==> config.mk <==
export PLATFORM = asap7
export DESIGN_NAME = sap1_sequencer
export DESIGN_NICKNAME = d
export VERILOG_FILES = /design/src/rtl/sap1_pkg.sv /design/src/rtl/sap1_ctrl_decode.sv /design/src/rtl/sap1_sequencer.sv
export SDC_FILE = /design/constraint.sdc
export NUM_CORES = 1
export LEC_CHECK = 0
export ABC_AREA = 1
export ABC_CLOCK_PERIOD_IN_PS = 210
export BUFFER_PORTS_ARGS = -buffer_cell BUFx2_ASAP7_75t_R
export CAP_MARGIN = 20
export CORE_MARGIN = 1.2
export CORE_UTILIZATION = 45
export CORNER = BC
export CTS_CLUSTER_SIZE = 8
export DETAILED_ROUTE_END_ITERATION = 8
export PLACE_DENSITY = 0.74
export SKIP_CTS_REPAIR_TIMING = 1
export SYNTH_ARGS = -nofsm -noshare
export SYNTH_HDL_FRONTEND = slang
export SYNTH_SLANG_ARGS = --single-unit
==> constraint.sdc <==
# times in ps, capacitances in fF
create_clock -name clk_i -period 210 [get_ports clk_i]
set_input_delay 42 -clock clk_i [delete_from_list [all_inputs] [get_ports clk_i]]
set_output_delay 42 -clock clk_i [all_outputs]
set_load 5 [all_outputs]
==> src/rtl/sap1_pkg.sv <==
// -----------------------------------------------------------------------------
// sap1_pkg
// Shared definitions for the SAP-1 controller-sequencer:
//   - opcode encodings (LDA, ADD, SUB, OUT, HLT; everything else is a NOP)
//   - control-word width and bit indices, plus single-bit masks
//   - sequencer state encoding and the state enum built on it
//   - fixed fetch-phase control words (T1, T2, T3)
//   - small opcode classification helpers
// -----------------------------------------------------------------------------
package sap1_pkg;

    // Opcodes (IR upper nibble)
    localparam logic [3:0] OP_LDA = 4'b0000;
    localparam logic [3:0] OP_ADD = 4'b0001;
    localparam logic [3:0] OP_SUB = 4'b0010;
    localparam logic [3:0] OP_OUT = 4'b1110;
    localparam logic [3:0] OP_HLT = 4'b1111;

    // Control word layout, MSB to LSB
    localparam int CTRL_W     = 12;
    localparam int CB_PC_INC  = 11;
    localparam int CB_PC_EN   = 10;
    localparam int CB_MAR_LD  = 9;
    localparam int CB_RAM_EN  = 8;
    localparam int CB_IR_LD   = 7;
    localparam int CB_IR_EN   = 6;
    localparam int CB_A_LD    = 5;
    localparam int CB_A_EN    = 4;
    localparam int CB_ALU_SUB = 3;
    localparam int CB_ALU_EN  = 2;
    localparam int CB_B_LD    = 1;
    localparam int CB_OUT_LD  = 0;

    localparam logic [CTRL_W-1:0] M_PC_INC  = CTRL_W'(1) << CB_PC_INC;
    localparam logic [CTRL_W-1:0] M_PC_EN   = CTRL_W'(1) << CB_PC_EN;
    localparam logic [CTRL_W-1:0] M_MAR_LD  = CTRL_W'(1) << CB_MAR_LD;
    localparam logic [CTRL_W-1:0] M_RAM_EN  = CTRL_W'(1) << CB_RAM_EN;
    localparam logic [CTRL_W-1:0] M_IR_LD   = CTRL_W'(1) << CB_IR_LD;
    localparam logic [CTRL_W-1:0] M_IR_EN   = CTRL_W'(1) << CB_IR_EN;
    localparam logic [CTRL_W-1:0] M_A_LD    = CTRL_W'(1) << CB_A_LD;
    localparam logic [CTRL_W-1:0] M_A_EN    = CTRL_W'(1) << CB_A_EN;
    localparam logic [CTRL_W-1:0] M_ALU_SUB = CTRL_W'(1) << CB_ALU_SUB;
    localparam logic [CTRL_W-1:0] M_ALU_EN  = CTRL_W'(1) << CB_ALU_EN;
    localparam logic [CTRL_W-1:0] M_B_LD    = CTRL_W'(1) << CB_B_LD;
    localparam logic [CTRL_W-1:0] M_OUT_LD  = CTRL_W'(1) << CB_OUT_LD;

    // Fetch phase is opcode-independent
    localparam logic [CTRL_W-1:0] CW_T1 = M_PC_EN  | M_MAR_LD;
    localparam logic [CTRL_W-1:0] CW_T2 = M_PC_INC;
    localparam logic [CTRL_W-1:0] CW_T3 = M_RAM_EN | M_IR_LD;

    // State encoding
    localparam logic [3:0] ST_IDLE = 4'd0;
    localparam logic [3:0] ST_T1   = 4'd1;
    localparam logic [3:0] ST_T2   = 4'd2;
    localparam logic [3:0] ST_T3   = 4'd3;
    localparam logic [3:0] ST_T4   = 4'd4;
    localparam logic [3:0] ST_T5   = 4'd5;
    localparam logic [3:0] ST_W    = 4'd6;
    localparam logic [3:0] ST_T6   = 4'd7;
    localparam logic [3:0] ST_HALT = 4'd8;

    typedef enum logic [3:0] {
        S_IDLE = ST_IDLE,
        S_T1   = ST_T1,
        S_T2   = ST_T2,
        S_T3   = ST_T3,
        S_T4   = ST_T4,
        S_T5   = ST_T5,
        S_W    = ST_W,
        S_T6   = ST_T6,
        S_HALT = ST_HALT
    } state_t;

    // ADD/SUB use the add/subtract unit and its wait states
    function automatic logic is_alu_op(input logic [3:0] op);
        return (op == OP_ADD) || (op == OP_SUB);
    endfunction

    // Instructions that fetch a memory operand in T4/T5
    function automatic logic has_operand(input logic [3:0] op);
        return (op == OP_LDA) || is_alu_op(op);
    endfunction

endpackage

==> src/rtl/sap1_ctrl_decode.sv <==
// -----------------------------------------------------------------------------
// sap1_ctrl_decode
// Purely combinational mapping (state, opcode) -> control word.
// Ports:
//   state   in  state_t        current sequencer state
//   opcode  in  [3:0]          IR upper nibble (only looked at from T4 on)
//   ctrl    out [CTRL_W-1:0]   control word, bit layout from sap1_pkg
// -----------------------------------------------------------------------------
import sap1_pkg::*;

module sap1_ctrl_decode (
    input  state_t            state,
    input  logic [3:0]        opcode,
    output logic [CTRL_W-1:0] ctrl
);

    always_comb begin
        // NOTE: default assigned first so every path drives ctrl and no latch is inferred.
        ctrl = '0;
        case (state)
            S_T1: ctrl = CW_T1;
            S_T2: ctrl = CW_T2;
            S_T3: ctrl = CW_T3;
            S_T4: begin
                if (has_operand(opcode)) begin
                    ctrl = M_IR_EN | M_MAR_LD;
                end else if (opcode == OP_OUT) begin
                    ctrl = M_A_EN | M_OUT_LD;
                end
            end
            S_T5: begin
                if (opcode == OP_LDA) begin
                    ctrl = M_RAM_EN | M_A_LD;
                end else if (is_alu_op(opcode)) begin
                    ctrl = M_RAM_EN | M_B_LD;
                end
            end
            // Hold the subtract select steady while the unit's result settles
            S_W: begin
                if (opcode == OP_SUB) begin
                    ctrl = M_ALU_SUB;
                end
            end
            S_T6: begin
                if (opcode == OP_ADD) begin
                    ctrl = M_ALU_EN | M_A_LD;
                end else if (opcode == OP_SUB) begin
                    ctrl = M_ALU_EN | M_A_LD | M_ALU_SUB;
                end
            end
            default: ctrl = '0;
        endcase
    end

endmodule

==> src/rtl/sap1_sequencer.sv <==
// -----------------------------------------------------------------------------
// sap1_sequencer
// SAP-1 controller-sequencer: steps the T-state ring, inserts ALU_LAT wait
// states for ADD/SUB, and decodes the control word.
// Parameter:
//   ALU_LAT  wait states between B load and A load for ADD/SUB (0..3)
// Ports:
//   clk_i     in  1   system clock
//   rstn_i    in  1   asynchronous active-low reset
//   opcode_i  in  4   IR upper nibble, valid from T4 onward
//   ctrl_o    out 12  control word (combinational from state and opcode_i)
//   tstate_o  out 6   one-hot T1..T6, zero in IDLE, W and HALT
//   halt_o    out 1   sticky halt flag, cleared only by reset
// Build option:
//   SAP1_SEQ_EARLY_RET_EN  when defined, LDA returns to T1 after T5 and
//                          OUT/NOP after T4; ADD/SUB are unchanged.
// -----------------------------------------------------------------------------
import sap1_pkg::*;

module sap1_sequencer #(
    parameter int ALU_LAT = 1
) (
    input  logic              clk_i,
    input  logic              rstn_i,
    input  logic [3:0]        opcode_i,
    output logic [CTRL_W-1:0] ctrl_o,
    output logic [5:0]        tstate_o,
    output logic              halt_o
);

    if (ALU_LAT < 0 || ALU_LAT > 3) begin : g_bad_alu_lat
        $error("sap1_sequencer: ALU_LAT must be in 0..3");
    end

`ifdef SAP1_SEQ_EARLY_RET_EN
    localparam bit EARLY_RET = 1'b1;
`else
    localparam bit EARLY_RET = 1'b0;
`endif

    // Counter holds remaining W cycles minus one; W exits when it reads zero
    localparam logic [1:0] WAIT_INIT = (ALU_LAT > 0) ? 2'(ALU_LAT - 1) : 2'd0;

    state_t     state_q, state_d;
    logic [1:0] wait_q, wait_d;
    logic       halt_q, halt_d;

    always_ff @(posedge clk_i or negedge rstn_i) begin
        if (!rstn_i) begin
            state_q <= S_IDLE;
            wait_q  <= '0;
            halt_q  <= 1'b0;
        end else begin
            // NOTE: non-blocking so every register samples the pre-edge values.
            state_q <= state_d;
            wait_q  <= wait_d;
            halt_q  <= halt_d;
        end
    end

    always_comb begin
        state_d = state_q;
        wait_d  = wait_q;
        halt_d  = halt_q;
        case (state_q)
            S_IDLE: state_d = S_T1;
            S_T1:   state_d = S_T2;
            S_T2:   state_d = S_T3;
            S_T3:   state_d = S_T4;
            S_T4: begin
                if (opcode_i == OP_HLT) begin
                    state_d = S_HALT;
                    halt_d  = 1'b1;
                end else if (EARLY_RET && !has_operand(opcode_i)) begin
                    state_d = S_T1;
                end else begin
                    state_d = S_T5;
                end
            end
            S_T5: begin
                wait_d = WAIT_INIT;
                if (is_alu_op(opcode_i)) begin
                    state_d = (ALU_LAT == 0) ? S_T6 : S_W;
                end else if (EARLY_RET && opcode_i == OP_LDA) begin
                    state_d = S_T1;
                end else begin
                    state_d = S_T6;
                end
            end
            S_W: begin
                if (wait_q == 2'd0) begin
                    state_d = S_T6;
                end else begin
                    wait_d = wait_q - 2'd1;
                end
            end
            S_T6:   state_d = S_T1;
            S_HALT: state_d = S_HALT;
            default: state_d = S_IDLE;
        endcase
    end

    always_comb begin
        tstate_o = '0;
        case (state_q)
            S_T1: tstate_o = 6'b000001;
            S_T2: tstate_o = 6'b000010;
            S_T3: tstate_o = 6'b000100;
            S_T4: tstate_o = 6'b001000;
            S_T5: tstate_o = 6'b010000;
            S_T6: tstate_o = 6'b100000;
            default: tstate_o = '0;
        endcase
    end

    sap1_ctrl_decode u_decode (
        .state  (state_q),
        .opcode (opcode_i),
        .ctrl   (ctrl_o)
    );

    assign halt_o = halt_q;

endmodule

### Word-level counts from Yosys, hierarchy flattened

Index checks and enable logic that the tools add are counted.

* $add $sub $neg: 1
* eq/ne operators: 14
* muxes and demuxes: 15
* reductions and logical operators: 9

Operators by type and width (count)
* 12-bit case mux with 7 select lines: 1
* 12-bit two-way mux: 3
* 6-bit case mux with 6 select lines: 1
* 4-bit case mux with 8 select lines: 1
* 4-bit by 3-bit == test with 1-bit output, second input constant: 4
* 4-bit by 2-bit == test with 1-bit output, second input constant: 3
* 4-bit == test, second input constant: 3
* 4-bit two-way mux: 3
* 9-bit two-way mux: 1
* 4-bit by 1-bit == test with 1-bit output, second input constant: 2
* 4-bit zero test: 2
* 6-bit two-way mux: 1
* 5-bit two-way mux: 1
* 2-bit != test, second input constant: 2
* 2-bit case mux with 2 select lines: 1
* 2-bit AND reduction: 2
* 2-bit zero test: 1
* 1-bit logical OR: 2
* 2-bit two-way mux: 1
* 2-bit nonzero test: 1
* 2-bit OR reduction: 1
* 2-bit by 1-bit subtractor with 2-bit output, second input constant: 1
* 1-bit two-way mux: 1

* bits in registers: 7
* bits of input ports: 6
* output and inout port bits: 19
* word-level logic and storage cells: 42

### Logic depth before layout (Yosys ltp)

Gate-level depths: netlist of run 1.

* depth in word-level cells: 5
* gate-level depth with buffers: 6
* gate-level depth less buffers: 6

### Modules after synthesis

From an unflattened synthesis of run 1, not the netlist that was laid out.

* cell total of the unflattened synthesis: 99
* area total of the unflattened synthesis: 11.868 um^2

By module, submodules not included
* sap1_sequencer: times used 1, cells each 60, area each 8.194 um^2, sequential area each 2.654 um^2
* sap1_ctrl_decode: times used 1, cells each 39, area each 3.674 um^2, sequential area each 0.000 um^2

### Worst setup path after synthesis of run 1

Ideal clock, no wire load.

* kind: reg-to-output
* start point: reg state_q[3]
* end point: out ctrl_o[4]
* data arrival time: 170.8 ps
* data required time: 168.0 ps
* slack: -2.8 ps
* stages on the path, launching flop included: 7
* path buffers: 1
* cells stage by stage: DFFASRHQNx1 INVx1 NOR2x1 NAND2x2 INVx5 AND4x2 BUFx2

* word-level cells in the longest chain between the ends: 2
* elaborated cells between the ends (all ways): 8
* those cells by class: eq/ne (7); mux (1)

Ends and longest elaborated chain
* start, declared: RTL line sap1_sequencer.sv:44 `state_t state_q, state_d;`
* start signal, assigned: RTL line sap1_sequencer.sv:55 `state_q <= state_d;`
* 4-bit by 3-bit == test with 1-bit output, or another cell as far along: RTL line sap1_ctrl_decode.sv:20 `case (state)`
* 12-bit case mux with 7 select lines *: RTL line sap1_ctrl_decode.sv:20
* end, declared: RTL line sap1_sequencer.sv:26 `output logic [CTRL_W-1:0] ctrl_o,`

Every way passes the cells marked *; elsewhere a longest branch is shown, timed or not.

### Final worst setup path of run 1

* start point: reg state_q[1]
* end point: out ctrl_o[0]

The elaborated chain is that of the path after synthesis.

==> impl_summary.md, run 1 <==
Outcome
The run finished, with violations left. The checks that failed: setup timing.

Power and ir drop
The power density relative to cell area is 39800 nW/um^2. The internal power is 274 uW. The clock network is responsible for 8.3% of the overall power. The switching portion of total power is 48.9%. The leakage power of the design is 0.00851 uW. The maximum VDD drop is 14.0 mV. The analysis attributes to net switching a power of 262 uW. The share of total power dissipated in combinational logic is 74.8%. Total power for the finished layout comes to 537 uW. Sequential cells burn 16.9% of the power.

Routing
The pre-antenna-repair detailed-routing pass consisted of 2 iterations. The via density per instance is 5.08. The wire length after detailed routing is 195 um.

Once detail routing completed, the nets flagged for antenna violations numbered 0. After detailed routing, the number of remaining DRC violations is 0. The violation count after the first detailed-route iteration is 5. The number of vias in the routed layout is 757.

Dividing the detail-routed wire length by the instance count gives 1.31 um.

Placed design
The congestion estimate from routability-driven global placement came to 0.489. In this run the tool buffered the top-level ports with 24 buffer cells. Detailed placement finished with a half-perimeter wire length of 158 um.

Clock tree
The tree built by TritonCTS fans out to 7 sinks. The depth of the CTS H-tree is 1. The clock latency on the worst-skew pair is 27 ps.

Counting along the longest clock path gives a buffer depth of 2. The clock input transition at the sequential cells of the worst setup and hold paths is 12 ps. TritonCTS built the clock tree.

The tree is rooted in a BUFx2. The clock buffer count from CTS is 3.

Yosys
In the synthesized netlist the dominant register cell turns out to be DFFASRHQNx1. The cell area that synthesis handed to floorplanning was 8.87 um^2. After synthesis, flip-flops and latches occupy 29.9% of the total area. After synthesis the netlist holds a flip-flop and latch count of 7. Synthesis produced a netlist whose cell count is 74. The post-synthesis average cell area is 0.120 um^2.

After synthesis, the share of flip-flops with an asynchronous set or reset is 100%. The number of distinct library cell variants in the gate-level netlist after synthesis is 26. The count of yosys warnings during synthesis is 1.

Floorplanning
From bottom edge to top edge, the die measures 6.84 um. The floorplan die width is 6.84 um. The floorplan die area is 46.8 um^2. The core outline area is 17.7 um^2. In this run the core area contains 15 standard-cell rows.

The number of ports placed on the die boundary is 25. The effective utilization at floorplan is 50.0%.

STA
The final count of hold timing violations came to 0. Setup repair after global routing could not meet its margin everywhere. The ratio of final minimum period to clock period is 102%. The transition time at the pin with the least slew margin is 46.2 ps. Counting I/O delays and the setup requirement, the final critical path takes 213 ps. The final-layout worst hold slack is 10.1 ps. On the final layout, the worst clock skew is 1.43 ps. Setup violations remaining at the end of the flow were counted as 7. The worst path setup slack after routing is -3.25 ps.

The final max-slew violation count is 0. The headroom to the max-slew limit is 85.6%. Timing would allow up to 4690 MHz. The total negative slack is -12.3 ps.

Finish
The fraction of final layout cells sized beyond drive strength 1 is 52.1%. The multi-input combinational cells in the finished layout cover a total of 5.23 um^2. The commonest non-fill, non-tap cell in the layout is BUFx3. From synthesis to final layout, the design area changed by 52.0%.

The layout has 109 filler cells. The number of antenna diodes is 0. For this run, the post-layout net count is 126. The end-of-flow core utilization is 76.0%. Leaving out fill and tap cells, the most frequent cells in the layout are BUFx3 (21), BUFx2 (20), NOR2x1 (13). Summing all flip-flop and latch instances after layout gives 2.65 um^2.

Setup path
The worst setup path is launched from a register. The type of the worst setup path is reg2out. The worst endpoint data arrival time is 171 ps.

The critical path startpoint is state_q[1]$_DFFE_PN0P_. The critical path data required time is 168 ps. The critical-path maximum fanout is 4. In this run the critical register-to-register path is launched from state_q[0]$_DFFE_PN0P_. The worst setup path is captured at an output port.

Worst hold path
The type of the worst min-delay path is in2async.

Global routing
For this run, the total global-route usage over all layers was measured as 5.28%. The global-route wire length before repair is 296 um. The largest net degree at the start of global routing is 8. Global routing finished with a remaining overflow of 0.

The via count of the first global-routing pass is 679.

Flow run
The number of maximum-capacitance violations is 0.
critical path: stages, from the launching register on:
cell	delay [ps]
DFFASRHQNx1	43
BUFx3	19
AND2x4	17
NAND2x2	12
INVx5	7
AND4x2	28
BUFx6f	16
synth_stat cells, types with 2 or more instances:
library cell  number  area share [%]
BUFx2              4             3.3
AO21x1             4             3.9
OAI21x1            2             2.6
AND2x2             4             3.9
NAND2x2            3             4.9
DFFASRHQNx1        7              30
NOR2x1            13              13
INVx1              7             3.5
AND3x1             4             3.9
NAND2x1            6             5.9
INVx2              3             2.0
NOR2x2             2             3.3
AOI21x1            2             2.6
final cells by class:
| type | count | area share [%] |
|---|---|---|
| multi-input combinational | 49 | 38.9 |
| timing repair buffer | 40 | 25.5 |
| sequential | 7 | 19.7 |
| tap | 30 | 6.49 |
| inverter | 12 | 4.98 |
| tie | 7 | 2.27 |
| clock buffer | 4 | 2.16 |
cell families (layout without fill, tap and decap cells):
| kind of cell | count (synthesis) | count (layout) | synth area share [%] |
|---|---|---|---|
| simple gates | 38 | 38 | 43.1 |
| other cells | 1 | 7 | 0.493 |
| flops | 7 | 7 | 29.9 |
| compound gates | 11 | 11 | 14.0 |
| buf+inv | 17 | 56 | 12.5 |
stage by stage:
step | cells | setup slack, ps | area (um^2)
2_1_floorplan | 80 | 1.43 | 9.14
3_3_place_gp | 131 | 17.4 | 11.5
3_5_place_dp | 131 | 16.7 | 11.5
4_1_cts | 135 | -14.9 | 11.8
5_1_grt | 149 | -11.2 | 13.5
6_report | 149 | -3.25 | 13.5
routing by layer:
| layer | share of wire, % | wire, um | global-route usage [%] |
|---|---|---|---|
| M7 | 0 | 0 | 0 |
| M2 | 35 | 69 | 10.5 |
| M4 | 17 | 33 | 3.43 |
| M6 | 0 | 0 | 0 |
| M5 | 3.1 | 6 | 2.74 |
| M3 | 44 | 86 | 9.48 |
sequential cells by signal, summed over array words and instances, names as in the netlist:
register / flops
state_q: 4
wait_q: 2
halt_o: 1
worst paths after layout:
check                      slack [ps]                     end  cells after the start
max                                -3               ctrl_o[0]                      6
max in group asynchronous         189      halt_o$_DFFE_PN0P_                      1
min reg2reg                        46      halt_o$_DFFE_PN0P_                      2
min in group clk_i                 45  state_q[0]$_DFFE_PN0P_                      4
min                                10   wait_q[1]$_DFFE_PN0P_                      1
max reg2reg                        51   wait_q[0]$_DFFE_PN0P_                      7
power groups by stage:
stage | registers, uW | logic (uW) | clock network (uW)
after floorplan | 91.1 | 272 | 0
after global placement | 97.6 | 316 | 0
after detailed placement | 98.1 | 316 | 0
after CTS | 97.1 | 317 | 45.1
after global routing | 92.1 | 418 | 47.9
final | 90.8 | 402 | 44.4
(Power assumes the default switching activity.)
==> inputs of run 2 (changes only) <==
--- a/config.mk
+++ b/config.mk
@@ -10,12 +10,11 @@
 export BUFFER_PORTS_ARGS = -buffer_cell BUFx2_ASAP7_75t_R
 export CAP_MARGIN = 20
 export CORE_MARGIN = 1.2
-export CORE_UTILIZATION = 45
+export CORE_UTILIZATION = 49
 export CORNER = BC
 export CTS_CLUSTER_SIZE = 8
 export DETAILED_ROUTE_END_ITERATION = 8
-export PLACE_DENSITY = 0.74
-export SKIP_CTS_REPAIR_TIMING = 1
+export PLACE_DENSITY = 0.79
 export SYNTH_ARGS = -nofsm -noshare
 export SYNTH_HDL_FRONTEND = slang
 export SYNTH_SLANG_ARGS = --single-unit
==> run 2 against run 1 <==
Net effect:
- the run still ends with setup timing unresolved
- total power is 4.0% higher
- sequential share of layout area is 0.31 points lower
- non-clock buffer count is 1 higher
- design area is 1.6% higher
- critical path depth is 1 lower
- clock skew is 0.20 ps higher
- count of clock-buffer cells in the layout stayed put
- wire length is 3.6% higher
- via count is 1.7% higher
- utilization is 5.2 points higher
- highest routed layer unchanged
==> impl_summary.md, run 2 (same netlist as run 1, synthesis figures left out) <==
Outcome
The flow ran to the end, but the final reports show violations. The checks that failed: setup timing.

Routing
The post-detailed-route DRC marker count is 0 (unchanged). The number of vias in the routed layout was 770 (+1.7%). The via density per instance is 5.13 (+1.0%). The post-detailed-route count of antenna-violating nets is 0 (unchanged). The wire length after detailed routing is 202 um (+3.6%).

The number of detailed-route iterations in the first pass is 2 (unchanged). The wire length per cell is 1.35 um (+2.9%). The violation count after the first detailed-route iteration is 2 (-3).

STA
The final setup skew came to 1.63 ps (+0.205 ps). The ratio of final minimum period to clock period is 102% (about the same). The count of final setup violators is 3 (-4). Setup repair after global routing could not meet its margin everywhere. The final critical-path required period was 213 ps (-0.0505 ps). The final count of hold timing violations is 0 (unchanged). The headroom to the max-slew limit is 87.6% (+2.1 points). The transition time at the pin with the least slew margin is 39.6 ps (-6.68 ps).

The maximum achievable frequency is 4690 MHz (about the same). The worst path setup slack after routing is -3.20 ps (+0.0505 ps). The final max-slew violation count is 0 (unchanged). The total negative slack is -6.98 ps (+5.35 ps).

Finish
The number of antenna diodes is 0 (unchanged). The post-route non-filler standard cell count is 150 (+0.67%). The number of nets in the final layout came to 127 (+0.79%). Leaving out fill and tap cells, the most frequent cell in the layout is BUFx3. The fraction of final layout cells sized beyond drive strength 1 is 55.0% (+2.9 points). The number of flip-flops under the largest register name is 4 (unchanged).

In the layout the commonest cells are BUFx3 (22), BUFx2 (20), NOR2x1 (12). The end-of-flow core utilization is 81.3% (+5.2 points). The layout-stage area growth over the synthesis result is 54.4%. The register with the most flip-flops in the final layout is state_q.

Global routing
The peak-usage layer in the global routing report is M3. The global-route usage over all layers is 5.54% (+0.26 points). The M3 layer usage reported by global route is 11.5% (+2.1 points). The total global routing overflow was 0 (unchanged). The global routing usage on M2 is 10.3% (-0.17 points).

The via count of the first global-routing pass is 744 (+9.6%). The global-route M4 utilization is 2.62% (-0.81 points). The largest net degree at the start of global routing came to 8 (unchanged). The global-route wire length before repair was 307 um (+3.7%).

Power and ir drop
The leakage power of the design is 0.00856 uW (+0.51%). The power density relative to cell area is 40700 nW/um^2 (+2.3%). The maximum VDD drop is 13.7 mV (-2.0%).

The post-route total power is 558 uW (+4.0%).

Clock tree
For this design, the CTS-stage hold fixing added 0 buffers. The root cell of the clock tree is BUFx2. The largest buffer count on any clock path is 2 (unchanged). The depth of the CTS H-tree came to 1 (unchanged).

The clock latency on the worst-skew pair is 27 ps (about the same). The clock input transition at the sequential cells of the worst setup and hold paths is 12 ps (about the same). TritonCTS built the clock tree. The number of clock sinks was 7 (unchanged). The clock buffer count from CTS is 3 (unchanged).

Setup path
The worst endpoint data arrival time is 171 ps (about the same). The critical path data required time is 168 ps (about the same). STA classifies the critical path endpoint as an output port. In this run the critical register-to-register path is launched from state_q[2]$_DFFE_PN0P_. The internal reg-to-reg setup slack is 52 ps (about the same). The endpoint identified for the worst register-to-register timing path is state_q[0]$_DFFE_PN0P_.

STA classifies the critical path startpoint as a register. The setup path with the least slack is of type reg2out. The critical-path maximum fanout is 4 (unchanged). The critical path startpoint is state_q[2]$_DFFE_PN0P_. The number of cells on the worst reg-to-reg path is 7 (unchanged).

Floorplanning
The floorplan die area is 44.3 um^2 (-5.3%). The chip height was 6.65 um (-2.7%). The number of ports placed on the die boundary is 25 (unchanged). The floorplan die width is 6.65 um (-2.7%). The effective utilization at floorplan came to 52.6% (+2.6 points). The core outline area came to 16.8 um^2 (-4.9%). The number of standard-cell rows in the floorplan came to 15 (unchanged).

Placed design
The half-perimeter wire length of the detailed placement result is 151 um (-4.0%). The number of instances in the placed design is 130 (-0.76%). The number of input and output port buffers inserted was 24 (unchanged). The placer's final routability congestion estimate is 0.503 (+2.8%).

Worst hold path
The type of the worst min-delay path is in2async.

Flow run
The number of maximum-capacitance violations is 0 (unchanged).
[run 2: cell count changes in the layout (fill, tap and decap cells not counted)]
cell,delta
AND2x4,-1
INVx2,+1
AND3x1,-1
NOR2x1,-1
INVx1,-1
NOR2x2,+1
AND3x4,+1
BUFx3,+1
AND2x2,+1
[run 2: where the power goes]
part	leakage, uW	internal (uW)	total, uW	switching (uW)
registers	0.000763	69.7	92.4	22.8
clock network	0.000174	25.1	44.2	19.1
logic	0.00762	191	421	230
[run 2: critical path, cell delays in order (launching register included)]
cell and delay [ps]:
DFFASRHQNx1 54, BUFx3 22, AND2x4 15, AND2x2 18, AO21x1 17, BUFx3 17
[run 2: how the worst max path moves through the flow]
stage | cells after the start | slack [ps] | to
after detailed placement | 6 | 10 | ctrl_o[4]
after global routing | 5 | -7 | ctrl_o[0]
after CTS | 5 | -2 | ctrl_o[4]
after global placement | 6 | 12 | ctrl_o[4]
after floorplan | 6 | 1 | ctrl_o[4]
final | 5 | -3 | ctrl_o[8]
[run 2: final cells by class]
class                   instances  area (um^2)
multi-input cells              49         5.35
flip-flops and latches          7         2.65
fillers                        87         3.15
inverters                      12        0.685
tie cells                       7        0.306
clock buffers                   4        0.292
repair buffers                 41         3.53
well taps                      30        0.875
[run 2: through the flow]
stage	instance area (um^2)	hold WS, ps	setup WS, ps
after floorplan	9.14	25.1	1.43
after global placement	11.4	46.1	11.5
after detailed placement	11.4	47.2	9.93
after CTS	12.9	10.3	-1.67
after global routing	13.7	9.74	-7.47
final	13.7	9.83	-3.20
[run 2: metal layers]
| layer | vias to the layer above | wire [um] |
|---|---|---|
| M1 | 312 | - |
| M2 | 415 | 74 |
| M3 | 34 | 100 |
| M4 | 9 | 20 |
| M5 | 0 | 7 |
| M6 | 0 | 0 |
| M7 | - | 0 |
[run 2: what timing repair did]
item	in CTS	in global routing
hold endpoints to repair	0	0
cloned	0	0
setup buffers	10	7
pin swaps	2	6
setup endpoints to repair	9	8
resized for setup	5	10
